<file path="src/rtl/usb_rx_pkg.sv">
// Shared types and constants for the USB receive packet path.
package usb_rx_pkg;

  typedef enum logic [1:0] {
    StIdle,
    StData,
    StEop,
    StErrWait
  } state_e;

  typedef enum logic [2:0] {
    ErrOk     = 3'd0,
    ErrStuff  = 3'd1,
    ErrAlign  = 3'd2,
    ErrBabble = 3'd3,
    ErrShort  = 3'd4,
    ErrEop    = 3'd5
  } pkt_err_e;

  localparam int unsigned STUFF_RUN     = 6;
  localparam int unsigned MAX_BYTES_DEF = 1026;
  localparam int unsigned BYTE_CNT_W    = $clog2(MAX_BYTES_DEF + 1);

endpackage

</file>
<file path="src/rtl/usb_rx_pkt_ctrl_if.sv">
// Bit-stream, unstuffer and byte/status signals of the receive packet sequencer.
interface usb_rx_pkt_ctrl_if;
  import usb_rx_pkg::*;

  logic       rx_bit;
  logic       rx_valid;
  logic       rx_se0;
  logic       us_in_bit;
  logic       us_in_valid;
  logic       us_out_bit;
  logic       us_out_valid;
  logic [7:0] byte_data;
  logic       byte_valid;
  logic       pkt_start;
  logic       pkt_end;
  pkt_err_e   pkt_err;
  logic       pkt_active;

  modport master (
    output rx_bit, rx_valid, rx_se0, us_out_bit, us_out_valid,
    input  us_in_bit, us_in_valid, byte_data, byte_valid, pkt_start, pkt_end, pkt_err,
           pkt_active
  );

  modport slave (
    input  rx_bit, rx_valid, rx_se0, us_out_bit, us_out_valid,
    output us_in_bit, us_in_valid, byte_data, byte_valid, pkt_start, pkt_end, pkt_err,
           pkt_active
  );

endinterface

</file>
<file path="src/rtl/usb_rx_sync_detect.sv">
// Counts raw zeros while idle and flags the 1 that completes a valid SYNC.
module usb_rx_sync_detect #(
  parameter int unsigned SYNC_MIN_ZEROS = 6
) (
  input  logic clk,
  input  logic nRST,
  input  logic enable,
  input  logic rx_bit,
  input  logic rx_valid,
  input  logic rx_se0,
  output logic sync_ok
);
  localparam int unsigned     CntW   = $clog2(SYNC_MIN_ZEROS + 1);
  localparam logic [CntW-1:0] CntMax = CntW'(SYNC_MIN_ZEROS);

  logic [CntW-1:0] zero_cnt_q;
  logic            data_beat;

  assign data_beat = enable && rx_valid && !rx_se0;
  assign sync_ok   = data_beat && rx_bit && (zero_cnt_q >= CntMax);

  always_ff @(posedge clk or negedge nRST) begin
    if (!nRST) begin
      zero_cnt_q <= '0;
    end else if (!enable) begin
      zero_cnt_q <= '0;
    end else if (data_beat) begin
      if (rx_bit)                    zero_cnt_q <= '0;
      else if (zero_cnt_q != CntMax) zero_cnt_q <= zero_cnt_q + CntW'(1);
    end
  end

endmodule

</file>
<file path="src/rtl/usb_rx_pkt_ctrl.sv">
// Receive packet sequencer: SYNC gating, stuff checking, LSB-first byte assembly, EOP status.
// The bit unstuffer lives beside this block; it is reached through the us_* bus signals.
module usb_rx_pkt_ctrl
  import usb_rx_pkg::*;
#(
  parameter int unsigned SYNC_MIN_ZEROS = 6,
  parameter int unsigned MAX_BYTES      = MAX_BYTES_DEF
) (
  input logic              clk,
  input logic              nRST,
  usb_rx_pkt_ctrl_if.slave bus
);
  localparam logic [BYTE_CNT_W-1:0] MaxCnt = BYTE_CNT_W'(MAX_BYTES);
  localparam logic [2:0]            RunMax = 3'(STUFF_RUN);

  state_e                state_q;
  logic [2:0]            raw_ones_q, bit_cnt_q, bit_cnt_nx;
  logic [1:0]            se0_cnt_q;
  logic [BYTE_CNT_W-1:0] byte_cnt_q, byte_cnt_nx;
  logic [7:0]            shift_q, byte_data_q;
  logic                  discard_first_q, flush_q, disc_flush_q;
  logic                  us_in_bit_q, us_in_valid_q, byte_valid_q;
  logic                  pkt_start_q, pkt_end_q, pkt_active_q;
  pkt_err_e              pkt_err_q, eop_err;
  logic                  sync_ok, se0_beat, data_beat, out_side, take, byte_done, babble;

  usb_rx_sync_detect #(
    .SYNC_MIN_ZEROS(SYNC_MIN_ZEROS)
  ) u_sync (
    .clk     (clk),
    .nRST    (nRST),
    .enable  (state_q == StIdle),
    .rx_bit  (bus.rx_bit),
    .rx_valid(bus.rx_valid),
    .rx_se0  (bus.rx_se0),
    .sync_ok (sync_ok)
  );

  always_comb begin
    se0_beat  = bus.rx_valid && bus.rx_se0;
    data_beat = bus.rx_valid && !bus.rx_se0;
    // Bits forwarded just before SE0 still drain out of the unstuffer while in EOP.
    out_side  = (state_q == StData) || (state_q == StEop);
    take      = out_side && bus.us_out_valid && !discard_first_q && !disc_flush_q;
    byte_done = take && (bit_cnt_q == 3'd7);
    babble    = byte_done && (byte_cnt_q == MaxCnt);
    bit_cnt_nx  = take ? bit_cnt_q + 3'd1 : bit_cnt_q;
    byte_cnt_nx = (byte_done && !babble) ? byte_cnt_q + BYTE_CNT_W'(1) : byte_cnt_q;
    if (raw_ones_q == RunMax)       eop_err = ErrStuff;
    else if (se0_cnt_q < 2'd2)      eop_err = ErrEop;
    else if (bit_cnt_nx != 3'd0)    eop_err = ErrAlign;
    else if (byte_cnt_nx == '0)     eop_err = ErrShort;
    else                            eop_err = ErrOk;
  end

  always_ff @(posedge clk or negedge nRST) begin
    if (!nRST) begin
      state_q         <= StIdle;
      raw_ones_q      <= '0;
      bit_cnt_q       <= '0;
      se0_cnt_q       <= '0;
      byte_cnt_q      <= '0;
      shift_q         <= '0;
      byte_data_q     <= '0;
      discard_first_q <= 1'b0;
      flush_q         <= 1'b0;
      disc_flush_q    <= 1'b0;
      us_in_bit_q     <= 1'b0;
      us_in_valid_q   <= 1'b0;
      byte_valid_q    <= 1'b0;
      pkt_start_q     <= 1'b0;
      pkt_end_q       <= 1'b0;
      pkt_active_q    <= 1'b0;
      pkt_err_q       <= ErrOk;
    end else begin
      us_in_bit_q   <= 1'b0;
      us_in_valid_q <= 1'b0;
      byte_valid_q  <= 1'b0;
      pkt_start_q   <= 1'b0;
      pkt_end_q     <= 1'b0;
      flush_q       <= 1'b0;
      disc_flush_q  <= flush_q;

      if (out_side) begin
        if (bus.us_out_valid && !disc_flush_q) discard_first_q <= 1'b0;
        if (take) begin
          shift_q   <= {bus.us_out_bit, shift_q[7:1]};
          bit_cnt_q <= bit_cnt_nx;
        end
        if (byte_done && !babble) begin
          byte_valid_q <= 1'b1;
          byte_data_q  <= {bus.us_out_bit, shift_q[7:1]};
        end
        byte_cnt_q <= byte_cnt_nx;
      end

      unique case (state_q)
        StIdle: begin
          if (sync_ok) begin
            us_in_bit_q     <= 1'b1;
            us_in_valid_q   <= 1'b1;
            discard_first_q <= 1'b1;
            raw_ones_q      <= 3'd1;
            bit_cnt_q       <= '0;
            byte_cnt_q      <= '0;
            se0_cnt_q       <= '0;
            shift_q         <= '0;
            pkt_start_q     <= 1'b1;
            pkt_active_q    <= 1'b1;
            state_q         <= StData;
          end
        end
        StData: begin
          if (babble) begin
            pkt_end_q    <= 1'b1;
            pkt_err_q    <= ErrBabble;
            pkt_active_q <= 1'b0;
            se0_cnt_q    <= '0;
            state_q      <= StErrWait;
          end else if (se0_beat) begin
            us_in_valid_q <= 1'b1;
            flush_q       <= 1'b1;
            se0_cnt_q     <= 2'd1;
            state_q       <= StEop;
          end else if (data_beat) begin
            if ((raw_ones_q == RunMax) && bus.rx_bit) begin
              pkt_end_q    <= 1'b1;
              pkt_err_q    <= ErrStuff;
              pkt_active_q <= 1'b0;
              se0_cnt_q    <= '0;
              state_q      <= StErrWait;
            end else begin
              us_in_bit_q   <= bus.rx_bit;
              us_in_valid_q <= 1'b1;
              raw_ones_q    <= (bus.rx_bit && raw_ones_q != RunMax) ? raw_ones_q + 3'd1 : 3'd0;
            end
          end
        end
        StEop: begin
          // A nonzero se0_cnt_q carried into ERR_WAIT marks the flush as already done.
          if (babble) begin
            pkt_end_q    <= 1'b1;
            pkt_err_q    <= ErrBabble;
            pkt_active_q <= 1'b0;
            state_q      <= StErrWait;
          end else if (se0_beat) begin
            if (se0_cnt_q != 2'd3) se0_cnt_q <= se0_cnt_q + 2'd1;
          end else if (data_beat) begin
            pkt_end_q    <= 1'b1;
            pkt_err_q    <= eop_err;
            pkt_active_q <= 1'b0;
            state_q      <= StIdle;
          end
        end
        StErrWait: begin
          if (se0_beat && se0_cnt_q == 2'd0) begin
            us_in_valid_q <= 1'b1;
            flush_q       <= 1'b1;
            se0_cnt_q     <= 2'd1;
          end else if (data_beat && se0_cnt_q != 2'd0) begin
            state_q <= StIdle;
          end
        end
        default: state_q <= StIdle;
      endcase
    end
  end

  assign bus.us_in_bit   = us_in_bit_q;
  assign bus.us_in_valid = us_in_valid_q;
  assign bus.byte_data   = byte_data_q;
  assign bus.byte_valid  = byte_valid_q;
  assign bus.pkt_start   = pkt_start_q;
  assign bus.pkt_end     = pkt_end_q;
  assign bus.pkt_err     = pkt_err_q;
  assign bus.pkt_active  = pkt_active_q;

endmodule
</file>
<file path="src/flat_wrapper.sv">
// flat-port wrapper written by rule: the top's interface ports become plain ports
module usb_rx_pkt_ctrl_flat import usb_rx_pkg::*;
#(
  parameter int unsigned SYNC_MIN_ZEROS = 6,
  parameter int unsigned MAX_BYTES      = MAX_BYTES_DEF
)
  (clk, nRST, bus_rx_bit, bus_rx_valid, bus_rx_se0, bus_us_out_bit, bus_us_out_valid, bus_us_in_bit, bus_us_in_valid, bus_byte_data, bus_byte_valid, bus_pkt_start, bus_pkt_end, bus_pkt_err, bus_pkt_active);
  usb_rx_pkt_ctrl_if bus_i ();
  input logic clk;
  input logic nRST;
  input wire logic [$bits(bus_i.rx_bit)-1:0] bus_rx_bit;
  input wire logic [$bits(bus_i.rx_valid)-1:0] bus_rx_valid;
  input wire logic [$bits(bus_i.rx_se0)-1:0] bus_rx_se0;
  input wire logic [$bits(bus_i.us_out_bit)-1:0] bus_us_out_bit;
  input wire logic [$bits(bus_i.us_out_valid)-1:0] bus_us_out_valid;
  output wire logic [$bits(bus_i.us_in_bit)-1:0] bus_us_in_bit;
  output wire logic [$bits(bus_i.us_in_valid)-1:0] bus_us_in_valid;
  output wire logic [$bits(bus_i.byte_data)-1:0] bus_byte_data;
  output wire logic [$bits(bus_i.byte_valid)-1:0] bus_byte_valid;
  output wire logic [$bits(bus_i.pkt_start)-1:0] bus_pkt_start;
  output wire logic [$bits(bus_i.pkt_end)-1:0] bus_pkt_end;
  output wire logic [$bits(bus_i.pkt_err)-1:0] bus_pkt_err;
  output wire logic [$bits(bus_i.pkt_active)-1:0] bus_pkt_active;
  assign bus_i.rx_bit = bus_rx_bit;
  assign bus_i.rx_valid = bus_rx_valid;
  assign bus_i.rx_se0 = bus_rx_se0;
  assign bus_i.us_out_bit = bus_us_out_bit;
  assign bus_i.us_out_valid = bus_us_out_valid;
  assign bus_us_in_bit = bus_i.us_in_bit;
  assign bus_us_in_valid = bus_i.us_in_valid;
  assign bus_byte_data = bus_i.byte_data;
  assign bus_byte_valid = bus_i.byte_valid;
  assign bus_pkt_start = bus_i.pkt_start;
  assign bus_pkt_end = bus_i.pkt_end;
  assign bus_pkt_err = bus_i.pkt_err;
  assign bus_pkt_active = bus_i.pkt_active;
  usb_rx_pkt_ctrl #(.SYNC_MIN_ZEROS(SYNC_MIN_ZEROS), .MAX_BYTES(MAX_BYTES)) u_core (.clk(clk), .nRST(nRST), .bus(bus_i));
endmodule
</file>
<file path="config.mk">
export PLATFORM = ihp-sg13g2
export DESIGN_NAME = usb_rx_pkt_ctrl_flat
export DESIGN_NICKNAME = d
export VERILOG_FILES = /design/src/rtl/usb_rx_pkg.sv /design/src/rtl/usb_rx_pkt_ctrl_if.sv /design/src/rtl/usb_rx_sync_detect.sv /design/src/rtl/usb_rx_pkt_ctrl.sv /design/src/flat_wrapper.sv
export SDC_FILE = /design/constraint.sdc
export NUM_CORES = 1
export LEC_CHECK = 0
export ABC_AREA = 1
export BUFFER_PORTS_ARGS = -buffer_cell sg13g2_buf_2
export CORE_MARGIN = 20
export CORE_UTILIZATION = 50
export CTS_CLUSTER_DIAMETER = 120
export DETAILED_ROUTE_END_ITERATION = 10
export PLACE_DENSITY = 0.71
export SETUP_SLACK_MARGIN = 0.3
export SLEW_MARGIN = 20
export SYNTH_ARGS = -nofsm -noshare
export SYNTH_HDL_FRONTEND = slang
export SYNTH_SLANG_ARGS = --single-unit
</file>
<file path="constraint.sdc">
create_clock -name clk -period 2.3 [get_ports clk]
set_input_delay 0.46 -clock clk [delete_from_list [all_inputs] [get_ports clk]]
set_output_delay 0.46 -clock clk [all_outputs]
set_load 0.1 [all_outputs]
</file>
* After elaboration in Yosys (flattened, before gate mapping)
Cells that the tools add are included.
** Word-level totals
- Flip-flop bits (word level) :: 52
- Input bits :: 7
- Output and inout bits :: 17
** Cells by class
- $add $sub $neg :: 5
- Order comparisons :: 2
- Eq/ne operators :: 29
- Multiplexer cells :: 96
- Reductions and logical operators :: 37
** Operator list (number)
- two-way mux 3 bit :: 26
- two-way mux 11 bit :: 4
- two-way mux 2 bit :: 19
- two-way mux 1 bit :: 34
- two-way mux 8 bit :: 4
- AND reduction 7 bit :: 3
- logical AND 1 bit :: 17
- case mux 2 bit (4 select lines) :: 2
- inequality test 2 bit (second input constant) :: 7
- inequality test 2 x 1 -> 1 bit (second input constant) :: 6
- inequality test 3 bit (second input constant) :: 4
- case mux 3 bit (2 select lines) :: 2
- AND reduction 6 bit :: 2
- adder 11 x 1 -> 11 bit (second input constant) :: 1
- == test 11 bit (second input constant) :: 1
- logical NOT 11 bit :: 1
- adder 3 x 1 -> 3 bit (second input constant) :: 3
- == test 3 bit (second input constant) :: 2
- inequality test 3 x 1 -> 1 bit (second input constant) :: 2
- inequality test 3 x 2 -> 1 bit (second input constant) :: 2
- case mux 1 bit (2 select lines) :: 3
- case mux 1 bit (3 select lines) :: 2
- nonzero test 2 bit :: 3
- nonzero test 3 bit :: 2
- 11 further kinds :: 17

* Longest topological paths before layout
Gate-level depths: netlist of the first run.
- Word-level depth :: 19
- Depth in mapped cells :: 18

* Hierarchy
A second synthesis of the first run with hierarchy kept.
** Second synthesis, totals
- Cells, all modules :: 291
- Area, all modules :: 4526.8 um2
** Modules (own cells, without submodules)
- usb_rx_pkt_ctrl :: times used 1, cells an instance 257, area an instance 4127.6 um2, sequential area each 2351.5 um2
- usb_rx_sync_detect :: times used 1, cells an instance 34, area an instance 399.2 um2, sequential area each 147.0 um2

* Worst setup path after synthesis of the first run
OpenSTA, ideal clock, no wires.
- Path type :: input port to flip-flop
- From :: in bus_us_out_valid
- To :: reg u_core.pkt_err_q[2], in the netlist u_core.bus.pkt_err[2]
- Setup time :: 0.119 ns
- Arrival time :: 1.724 ns
- Data required time :: 2.181 ns
- Setup slack :: 0.456 ns
- Cell stages on the path :: 13
- Cells stage by stage :: nand2b_1 nor3_2 nand4_1 nor2b_2 nand4_1 nor3_2 nand3_1 xnor2_1 nor2b_1 nand3_1 nand2_1 nand2_1 nand2_1
** Between the ends
- Word-level cells in the longest chain between the ends :: 17
- Elaborated cells between the ends (all ways) :: 26
- Classes of those cells :: eq/ne: 5; mux: 11; reduce/logical: 10
** Ends and longest elaborated chain
- from (decl) :: RTL line flat_wrapper.sv:15 : input wire logic [$bits(bus_i.us_out_valid)-1:0] bus_us_out_valid;
- logical AND 1 bit * (3 in series) :: RTL line usb_rx_pkt_ctrl.sv:44 : take = out_side && bus.us_out_valid && !discard_first_q && !disc_flush_q;
- logical AND 1 bit :: RTL line usb_rx_pkt_ctrl.sv:45 : byte_done = take && (bit_cnt_q == 3'd7);
- logical AND 1 bit :: RTL line usb_rx_pkt_ctrl.sv:46 : babble = byte_done && (byte_cnt_q == MaxCnt);
- logical NOT 1 bit :: RTL line usb_rx_pkt_ctrl.sv:48 : byte_cnt_nx = (byte_done && !babble) ? byte_cnt_q + BYTE_CNT_W'(1) : byte_cnt_q;
- logical AND 1 bit :: RTL line usb_rx_pkt_ctrl.sv:48
- two-way mux 11 bit :: RTL line usb_rx_pkt_ctrl.sv:48
- logical NOT 11 bit :: RTL line usb_rx_pkt_ctrl.sv:52 : else if (byte_cnt_nx == '0) eop_err = ErrShort;
- two-way mux 3 bit :: RTL line usb_rx_pkt_ctrl.sv:52
- two-way mux 3 bit :: RTL line usb_rx_pkt_ctrl.sv:51 : else if (bit_cnt_nx != 3'd0) eop_err = ErrAlign;
- two-way mux 3 bit :: RTL line usb_rx_pkt_ctrl.sv:50 : else if (se0_cnt_q < 2'd2) eop_err = ErrEop;
- two-way mux 3 bit :: RTL line usb_rx_pkt_ctrl.sv:49 : if (raw_ones_q == RunMax) eop_err = ErrStuff;
- two-way mux 3 bit :: RTL line usb_rx_pkt_ctrl.sv:148 : end else if (data_beat) begin
- two-way mux 3 bit :: RTL line usb_rx_pkt_ctrl.sv:146 : end else if (se0_beat) begin
- two-way mux 3 bit :: RTL line usb_rx_pkt_ctrl.sv:141 : if (babble) begin
- case mux 3 bit (2 select lines) :: RTL line usb_rx_pkt_ctrl.sv:97 : unique case (state_q)
- to (signal assigned) :: RTL line usb_rx_pkt_ctrl.sv:116 : pkt_err_q <= ErrBabble;
- to (signal assigned) :: RTL line usb_rx_pkt_ctrl.sv:143 : pkt_err_q <= ErrBabble;
- to (signal assigned) :: RTL line usb_rx_pkt_ctrl.sv:150 : pkt_err_q <= eop_err;
- to (decl) :: RTL line usb_rx_pkt_ctrl.sv:24 : pkt_err_e pkt_err_q, eop_err;
Mark *: on every way between the ends. The rest lies on a longest branch, timed or not. The select of a mux whose other input is x is not followed.
A chain may end at the register's enable or synchronous reset.

* Worst setup path after layout of the first run
Same ends and word-level chain as after synthesis.

==> results of run 1 <==
-- timing repair --
action                                 CTS  global route
gates resized for setup                  0             4
setup endpoints to repair                0             1
setup buffers                            0             9
endpoints found under the hold margin    0             0
-- cells in the mapped netlist (all sizes together) --
master / instances / area share [%]
inv: 48 / 5.8
dfrbpq: 51 / 55
nor4: 4 / 1.2
mux2: 1 / 0.40
nor2b: 6 / 1.3
nor2: 37 / 6.0
o21ai: 26 / 5.2
buf: 5 / 0.80
nand3: 14 / 2.8
nor3: 11 / 2.5
nand2: 50 / 8.0
xor2: 1 / 0.32
a22oi: 4 / 0.96
nand3b: 1 / 0.28
nand4: 7 / 1.7
a21o: 1 / 0.28
a21oi: 17 / 3.4
nand2b: 3 / 0.60
xnor2: 9 / 2.9
-- path summary, 6_finish.rpt --
kind / from / endpoint / slack, ns
max reg2reg: u_core.state_q[0] / u_core.bus.pkt_err[2] / 0.37
max: bus_us_out_valid / u_core.bus.pkt_err[2] / 0.37
min: u_core.flush_q / u_core.disc_flush_q / 0.20
min reg2reg: u_core.flush_q / u_core.disc_flush_q / 0.20
max in group asynchronous: nRST / u_core.byte_cnt_q[7] / 1.32
min in group asynchronous: nRST / u_core.shift_q[6] / 0.44
-- area by class of cell --
cell class                      instances  area [µm²]
Clock inverter                          5        27.2
Inverter                               48         261
Multi-Input combinational cell        192        1720
Fill cell                             494        3550
Sequential cell                        51        2500
Clock buffer                            9         131
Timing Repair Buffer                   47         390
-- sequential cells by signal, indices dropped and copies added (netlist names), 2 cells and up --
register and cells:
u_core.state_q 2, u_core.bus.pkt_err 3, u_core.bit_cnt_q 3, u_core.bus.byte_data 8, u_core.raw_ones_q 3, u_core.shift_q 7
u_core.se0_cnt_q 2, u_core.u_sync.zero_cnt_q 3, u_core.byte_cnt_q 11
-- per-stage QoR --
stage	worst slack [ns]	hold WS, ns
3_5_place_dp	0.192	0.187
2_1_floorplan	0.456	0.184
3_3_place_gp	0.256	0.184
5_1_grt	0.196	0.200
6_report	0.370	0.200
4_1_cts	0.371	0.196
-- report_power, final --
group	switching, mW	total [mW]	internal [mW]
combinational	0.618	0.852	0.234
clock	0.186	0.336	0.151
sequential	0.128	1.73	1.60
-- cell families (layout without fill, tap and decap cells) --
logic type / after synthesis / after routing / share of synthesized area [%]
flip-flops: 51 / 51 / 55.4
multiplexers: 1 / 1 / 0.402
AO/OA/AOI/OAI: 48 / 48 / 9.89
AND/OR/NAND/NOR: 133 / 133 / 24.5
buffers and inverters: 53 / 109 / 6.60
XOR/XNOR: 10 / 10 / 3.22
-- per-layer routing --
layer / vias up / part of all wire (%) / global-route usage, %
Metal2: 869 / 54 / 14.2
Metal5: - / 0 / 0
Metal3: 42 / 43 / 8.28
Metal4: 0 / 2.8 / 0
Metal1: 1104 / - / -
==> metrics.txt, run 1 <==
outcome complete, no violations; part of the Yosys area used for sequential elements ~55%; total vias in the final route about 2000; remaining design rule violation count 0; cell class contributing the biggest share of worst-path delay simple AND/OR/NAND/NOR gates; maximum fanout along the worst path 4; most used cell along the critical path nand2_1; synthesized area roughly 4500 µm²; cell total after placement about 330; number of standard cells after synthesis between 200 and 300; worst rel slew slack 83.0%; crit path DAT roughly 2.1 ns; critical path depth 15; number of buffers added to fix hold violations after cts 0; total routed wirelength ~7000 µm; Final Hold Vio Count 0; final standard cell utilization of the core about three fifths; height of the die approximately 130 µm; transition at the pin with the smallest max-transition slack around 0.43 ns; chip width 135 µm; TritonCTS Buffers 9; reg2reg path depth 14; area of the core region 8580 µm²; maximum vdd ir drop 0.00368 V; crit start category input pin; clock-pin slew on the worst setup and hold paths about 0.050 ns; Tightest Hold Check Type register to register; num rows 24; max-cap check violation count 0; initial core utilization a little over half; post-synthesis net count a little over 300; root buf cell buf_4; via count normalized by instance count about 5.7; setup repair after global routing missed its margin yes; HPWL Detailed 5310 µm; final setup vio count 0; area of all placed cells without fillers approximately 5000 µm²; power per standard cell area approximately 580 nW/µm²; detailed-routing iteration count for the pre-antenna-repair pass 4; Metal4 routed WL slightly below 200 µm; average routed wire per standard cell between 15 and 20 µm; fraction of final layout cells sized beyond drive strength 1 11.9%; CTS Buffer Depth 2; average cell area after synthesis between 15 and 20 µm²; final number of max-transition violations 0; Static Leakage around 240 nW; CTS tree built; pin count of the biggest net entering global routing 9; Antenna diodes 0; worst hold path cell count 0; commonest non-fill, non-tap cells in the layout inv_1, nand2_1, dfrbpq_1; number of top-level pins 24; Metal3 WL post-DR approximately 3000 µm; Final Critical Period 1.93 ns; sum of routed wire segments on Metal2 3800 µm; number of nets with antenna violations after routing 0; kind of capture point of the worst setup path register; kind of critical path input pin to register; post-route clock period utilization 83.9%; upper clock frequency limit between 500 and 600 MHz; H-Tree Depth 3; post-place instance area 4790 µm²; number of buffer cells added on primary ports 23; Worst-Skew Late Latency about 0.24 ns; worst path bufs/invs 2; Unique masters post-synth 23; number of synthesized register bits between 50 and 60; setup clock skew after layout between 0.009 and 0.01 ns; most common cell after layout, fill and taps aside inv_1; synth-to-layout area growth 11.6%; final-layout setup total negative slack 0 ns; Post-Layout Cell Count about 350; Tapcells 0; via count of the first global-routing pass between 1500 and 2000; Critical Path, Cell by Cell buf_2, nand2b_1, nor3_2, nand4_1, nor2b_2, nand4_1, nor3_2, nand3_1, buf_4, xnor2_1, nor2b_1, nand3_1, nand2_1, nand2_1, nand2_1; wire length of the first global-routing pass 11000 µm; grt total ovfl 0; die outline area ~18000 µm²; DRT iter0 DRCs slightly above 90; Sink Count slightly above 50; Final GP Congestion approximately 0.47; number of antenna violations at the first check in global routing 0; count of yosys warnings during synthesis 1; post-layout total power between 2 and 3 mW; Req. time, crit path ~2.4 ns; number of max-fanout violations in the final report 0; overall routing resource usage approximately 5.4%; maximum single-stage delay on the critical path between 0.2 and 0.25 ns; total number of nets in the final design ~360; Slowest-stage cell, CP nand4_1
Power figures use the tool's default switching activity.
==> run 2, diff against run 1 <==
--- a/config.mk
+++ b/config.mk
@@ -11,7 +11,7 @@
 export CORE_UTILIZATION = 50
 export CTS_CLUSTER_DIAMETER = 120
 export DETAILED_ROUTE_END_ITERATION = 10
-export PLACE_DENSITY = 0.71
+export PLACE_DENSITY = 0.74
 export SETUP_SLACK_MARGIN = 0.3
 export SLEW_MARGIN = 20
 export SYNTH_ARGS = -nofsm -noshare
==> constraint.sdc (replaced) <==
create_clock -name clk -period 1.6 [get_ports clk]
set_input_delay 0.32 -clock clk [delete_from_list [all_inputs] [get_ports clk]]
set_output_delay 0.32 -clock clk [all_outputs]
set_load 0.1 [all_outputs]
==> run 2 against run 1 <==
Compared with the run above: the run now ends with negative setup slack unresolved; setup slack worse by 0.59 ns; register-to-register slack got worse by 0.59 ns; first-iteration DRC count decreased by 13%; final area is 11% higher; sequential share of layout area down 4.8 points.
==> metrics.txt, run 2 (same netlist as run 1, synthesis figures left out) <==
upper clock frequency limit 548 MHz; number of antenna violations at the first check in global routing 0 (unchanged); initial core utilization 52.6% (unchanged); final number of max-transition violations 0 (unchanged); outcome finished with violations; maximum fanout along the worst path 3 (-1); number of max-fanout violations in the final report 0 (unchanged); total vias in the final route 2217 (+10%); Final GP Congestion 0.473 (+0.96%); cell internal power dissipation 2.95 mW (+48%); kind of critical path register to register; DRT iter0 DRCs 81 (-13%); crit path setup slack, layout -0.224 ns (-0.593 ns); number of buffers added to fix hold violations after cts 0 (unchanged); combinational fraction of design power 31.8% (+2.6 points); worst setup slack before clock tree synthesis -0.326 ns (-0.519 ns); power per standard cell area 784 nW/µm² (+35%); number of nets with antenna violations after routing 0 (unchanged); die outline area 18200 µm² (unchanged); commonest non-fill, non-tap cells in the layout buf_1, inv_1, dfrbpq_1; detailed-routing iteration count for the pre-antenna-repair pass 4 (unchanged); num rows 24 (unchanged); via count normalized by instance count 5.58 (-2.4%); remaining design rule violation count 0 (unchanged); Final Critical Period approximately 1.8 ns; root buf cell buf_4; setup repair after global routing missed its margin yes; final setup vio count 17 (+17); crit path DAT 1.94 ns (-0.11 ns); max FFs per register 11 (unchanged); via count of the first global-routing pass 2211 (+16%); Tightest Hold Check Type register to register; failing checks negative setup slack; number of buffer cells added on primary ports 23 (unchanged); most common cell after layout, fill and taps aside buf_1; area of the core region 8580 µm² (unchanged); transition at the pin with the smallest max-transition slack 0.313 ns (-0.113 ns); crit start category register; Post-Layout Cell Count 397 (+13%); max-cap check violation count 0 (unchanged); synth-to-layout area growth 23.4%; HPWL Detailed 5640 µm (+6.2%); grt total ovfl 0 (unchanged); CTS tree built; Req. time, crit path 1.72 ns (-0.70 ns); cell total after placement 366 (+11%); average routed wire per standard cell 19.2 µm (-3.5%); relative contribution of the clock network to total power 11.2% (-0.3 points); height of the die 135 µm (unchanged); CTS Buffer Depth 2 (unchanged); Static Leakage 216 nW (-8.3%); register ranked first by flip-flop count u_core.byte_cnt_q; kind of capture point of the worst setup path register; post-layout total power 4.36 mW (+50%); pin count of the biggest net entering global routing 9 (unchanged); post-route clock period utilization 114%; total routed wirelength 7640 µm (+8.9%); number of top-level pins 24 (unchanged); chip width 135 µm (unchanged); Worst-Skew Late Latency 0.23 ns (about the same); maximum vdd ir drop 0.00384 V (+4.3%); Tapcells 0 (unchanged); register share of total power 57.0% (-2.3 points); H-Tree Depth 3 (unchanged); wire length of the first global-routing pass 12500 µm (+14%); setup clock skew after layout 0.00664 ns (-0.00277 ns); Sink Count 51 (unchanged); clock-pin slew on the worst setup and hold paths 0.05 ns (about the same); TritonCTS Buffers 9 (unchanged); Net Sw Power 1.41 mW (+52%); Antenna diodes 0 (unchanged); total number of nets in the final design 401 (+13%); overall routing resource usage 6.14% (+0.70 points); fraction of final layout cells sized beyond drive strength 1 19.4% (+7.5 points); Final Hold Vio Count 0 (unchanged); worst rel slew slack 87.5% (+4.5 points); net switching fraction of the power 32.4% (+0.50 points)
==> run 2: cell count changes in the layout (fill, tap and decap cells not counted), sizes merged <==
cell / delta
buf: +45
==> run 2: critical path, stage by stage, from the launching register on <==
cell and delay [ns]:
dfrbpq_2 0.20, xnor2_1 0.12, nor3_2 0.11, nand4_1 0.19, nor2b_2 0.09, nand4_1 0.11, buf_2 0.12, nor3_2 0.09
nand3_1 0.10, buf_4 0.10, xnor2_1 0.11, nor2b_2 0.14, nand3_1 0.09, nand2_1 0.05, nand2_1 0.05, nand2_1 0.03
==> run 2: repair_timing <==
action,in CTS,in global routing
gates cloned,0,0
resized for setup,18,22
pin swaps,9,12
setup buffers,12,5
endpoints found under the setup margin,25,32
==> run 2: area by class of cell <==
cell class	instances	area, µm²
Fill cell	440	3010
Sequential cell	51	2500
Timing Repair Buffer	92	827
Inverter	48	265
Clock buffer	9	131
Clock inverter	5	27.2
Multi-Input combinational cell	192	1810
==> run 2: power groups by stage <==
| stage | combinational (mW) | sequential, mW | clock, mW |
|---|---|---|---|
| 6_report | 1.39 | 2.49 | 0.490 |
| 5_1_grt | 1.52 | 2.52 | 0.550 |
| 4_1_cts | 1.36 | 2.48 | 0.510 |
| 3_5_place_dp | 1.32 | 2.51 | 0 |
| 3_3_place_gp | 1.29 | 2.50 | 0 |
| 2_1_floorplan | 0.495 | 2.94 | 0 |
==> run 2: worst paths after layout <==
check / start / to / slack [ns] / cells after the start
max: u_core.state_q[1] / u_core.bus.pkt_err[2] / -0.22 / 15
min: u_core.flush_q / u_core.disc_flush_q / 0.21 / 0
max reg2reg: u_core.state_q[1] / u_core.bus.pkt_err[2] / -0.22 / 15
min reg2reg: u_core.flush_q / u_core.disc_flush_q / 0.21 / 0
max in group asynchronous: nRST / u_core.byte_cnt_q[9] / 0.86 / 3
min in group asynchronous: nRST / u_core.se0_cnt_q[0] / 0.33 / 1
==> run 2: metrics by stage <==
stage | hold slack [ns] | cell area (µm²) | TNS [ns] | util, %
2_1_floorplan | 0.184 | 4510 | -0.104 | -
3_3_place_gp | 0.184 | 5090 | -0.413 | 59.3
3_5_place_dp | 0.186 | 5090 | -1.01 | 59.3
4_1_cts | 0.206 | 5400 | -0.683 | 63.0
5_1_grt | 0.213 | 5570 | -4.43 | 64.9
6_report | 0.205 | 5570 | -2.14 | 64.9
==> run 2: per-layer routing <==
metal | wire (µm) | part of all wire, % | GRT usage, %
Metal2 | 4210 | 55 | 16.2
Metal5 | 0 | 0 | 0
Metal4 | 252 | 3.3 | 0
Metal3 | 3180 | 42 | 9.21
==> run 3, diff against run 2 <==
--- a/config.mk
+++ b/config.mk
@@ -5,7 +5,6 @@
 export SDC_FILE = /design/constraint.sdc
 export NUM_CORES = 1
 export LEC_CHECK = 0
-export ABC_AREA = 1
 export BUFFER_PORTS_ARGS = -buffer_cell sg13g2_buf_2
 export CORE_MARGIN = 20
 export CORE_UTILIZATION = 50
==> run 3 against run 2 <==
Compared with the run above: the flow now finishes without violations; largest cell class unchanged; final area decreased by 5.3%; die area increased by 0.11%; non-clock buffer count decreased by 21; maximum frequency increased by 41%; largest power group unchanged; clock power decreased by 1%; register-to-register slack improved by 0.53 ns; clock skew decreased by 0.0011 ns; sequential power decreased by 29%; routed wire length decreased by 4.6%; synthesized cell count decreased by 13%; power decreased by 46%; critical endpoint is now u_core.state_q[0]; via count decreased by 10%.
==> metrics.txt, run 3 <==
outcome complete, no violations; clock-pin slew on the worst setup and hold paths 0.05 ns (about the same); Antenna diodes 0 (unchanged); Final Hold Vio Count 0 (unchanged); remaining design rule violation count 0 (unchanged); Sink Count 51 (unchanged); post-place instance area 4880 µm² (-4.0%); Final Critical Period 1.30 ns (-0.527 ns); Primary FF master, synth dfrbpq_1; setup clock skew after layout 0.00555 ns (-0.00109 ns); pin count of the biggest net entering global routing 9 (unchanged); Worst-Skew Late Latency 0.23 ns (about the same); number of max-fanout violations in the final report 0 (unchanged); most instantiated cells after synthesis dfrbpq_1, nor2_1, nand2_1; final number of max-transition violations 0 (unchanged); post-synthesis compound-gate area fraction 9.80% (-0.097 points); max FFs per register 11 (unchanged); synth-to-layout area growth 16.7%; number of nets with antenna violations after routing 0 (unchanged); DRT iter0 DRCs 126 (+56%); proportion of netlist area held by the largest area contributor 55.3% (-0.089 points); CTS Buffer Depth 2 (unchanged); Tapcells 0 (unchanged); chip width 135 µm (about the same); synthesized area 4520 µm² (+0.16%); number of synthesized register bits 51 (unchanged); setup repair after global routing missed its margin yes; cell total after placement 300 (-18%); final standard cell utilization of the core 61.5% (-3.4 points); most repeated cell in the gate-level netlist after synthesis dfrbpq_1; total vias in the final route 1991 (-10%); count of yosys warnings during synthesis 1 (unchanged); part of the Yosys area used for sequential elements 55.3% (-0.089 points); fraction of final layout cells sized beyond drive strength 1 19.2% (-0.23 points); average cell area after synthesis 17.6 µm² (+15%); kind of capture point of the worst setup path register; detailed-routing iteration count for the pre-antenna-repair pass 4 (unchanged); worst rel slew slack 91.4% (+3.8 points); via count normalized by instance count 5.96 (+6.7%); number of standard cells after synthesis 257 (-13%); crit path setup slack, layout 0.304 ns (+0.527 ns); H-Tree Depth 3 (unchanged); die outline area 18200 µm² (+0.11%); number of top-level pins 24 (unchanged); crit path DAT 1.41 ns (-0.53 ns); Static Leakage 232 nW (+7.3%); post-route clock period utilization 81.0% (-33 points); area of all placed cells without fillers 5270 µm² (-5.3%); area of the core region 8580 µm² (unchanged); HPWL Detailed 5400 µm (-4.2%); Filler cells 449 (+2.0%); combinational family with the most area after synthesis simple AND/OR/NAND/NOR gates; average routed wire per standard cell 21.8 µm (+13%); register ranked first by flip-flop count u_core.byte_cnt_q; total routed wirelength 7290 µm (-4.6%); number of antenna violations at the first check in global routing 0 (unchanged); Unique masters post-synth 30 (+30%); upper clock frequency limit 771 MHz (+41%); root buf cell buf_4; wire length of the first global-routing pass 11500 µm (-8.3%); final-layout setup total negative slack 0 ns (+2.14 ns); initial core utilization 52.7% (+0.085 points); transition at the pin with the smallest max-transition slack 0.217 ns (-0.0963 ns); number of buffer cells added on primary ports 23 (unchanged); overall routing resource usage 5.59% (-0.55 points); tightest hold margin 0.207 ns (+0.00115 ns); kind of critical path register to register; post-layout total power 2.37 mW (-46%); maximum fanout along the worst path 6 (+3); mux contribution to synthesized area 4.02% (+3.6 points); share of the synthesized netlist area taken by xor and xnor gates 4.82% (+1.6 points); maximum vdd ir drop 0.00307 V (-20%); CTS tree built; max-cap check violation count 0 (unchanged); grt total ovfl 0 (unchanged); commonest non-fill, non-tap cells in the layout dfrbpq_1, buf_2, buf_1; crit start category register; total number of nets in the final design 338 (-16%); most common cell after layout, fill and taps aside dfrbpq_1; ranking of synthesized cells by area dfrbpq_1, nor2_1, mux2_1, nand2b_1, o21ai_1; height of the die 135 µm (about the same); number of buffers added to fix hold violations after cts 0 (unchanged); Req. time, crit path 1.71 ns (about the same); TritonCTS Buffers 9 (unchanged); worst setup slack before clock tree synthesis 0.126 ns (+0.452 ns); power per standard cell area 450 nW/µm² (-43%); Tightest Hold Check Type register to register; final setup vio count 0 (-17); Post-Layout Cell Count 334 (-16%); biggest area consumer among synthesized cells dfrbpq_1; Simple-Gate Fraction of Synth Area 23.8% (-0.72 points); Final GP Congestion 0.453 (-4.1%); internal reg-to-reg setup slack 0.30 ns (+0.53 ns); post-synthesis net count 264 (-13%); num rows 24 (unchanged); via count of the first global-routing pass 2006 (-9.3%)
## run 3: what timing repair did
item	in CTS	in global routing
setup buffers	8	12
gates cloned	0	0
endpoints found under the setup margin	29	33
pin swaps	5	14
gates resized for setup	8	16
## run 3: cell type report
type / instances / area, µm² / share of cell area [%]
sequential: 51 / 2510 / 47.5
multi-input combinational: 191 / 1960 / 37.2
timing repair buffer: 71 / 610 / 11.6
clock buffer: 9 / 131 / 2.48
inverter: 7 / 38.1 / 0.723
clock inverter: 5 / 27.2 / 0.516
## run 3: final timing paths
| path | startpoint | end | cells past startpoint |
|---|---|---|---|
| max | u_core.state_q[0] | u_core.state_q[0] | 9 |
| min | u_core.flush_q | u_core.disc_flush_q | 0 |
| max reg2reg | u_core.state_q[0] | u_core.state_q[0] | 9 |
| min reg2reg | u_core.flush_q | u_core.disc_flush_q | 0 |
| max in group asynchronous | nRST | u_core.byte_cnt_q[5] | 3 |
| min in group asynchronous | nRST | u_core.state_q[1] | 1 |
## run 3: layer usage
metal   GRT usage [%]  routed length, µm
Metal5              0                  0
Metal3           8.90               3190
Metal2           14.1               3890
Metal4              0                207
## run 3: logic make-up after synthesis
group                  Yosys count
AO/OA/AOI/OAI                   46
XOR/XNOR                        15
buffers and inverters           15
flip-flops                      51
multiplexers                    10
AND/OR/NAND/NOR                120
## run 3: critical path: stages, from the launching register on
cell and delay [ns]:
dfrbpq_2 0.20, xnor2_1 0.13, buf_2 0.11, nor4_2 0.13
buf_2 0.14, nand2_2 0.12, buf_8 0.12, a22oi_1 0.08
nor2_1 0.06, o21ai_1 0.08
## run 3: where the power goes
group	internal [mW]	switching, mW
combinational	0.0419	0.0725
clock	0.217	0.267
sequential	1.75	0.0239
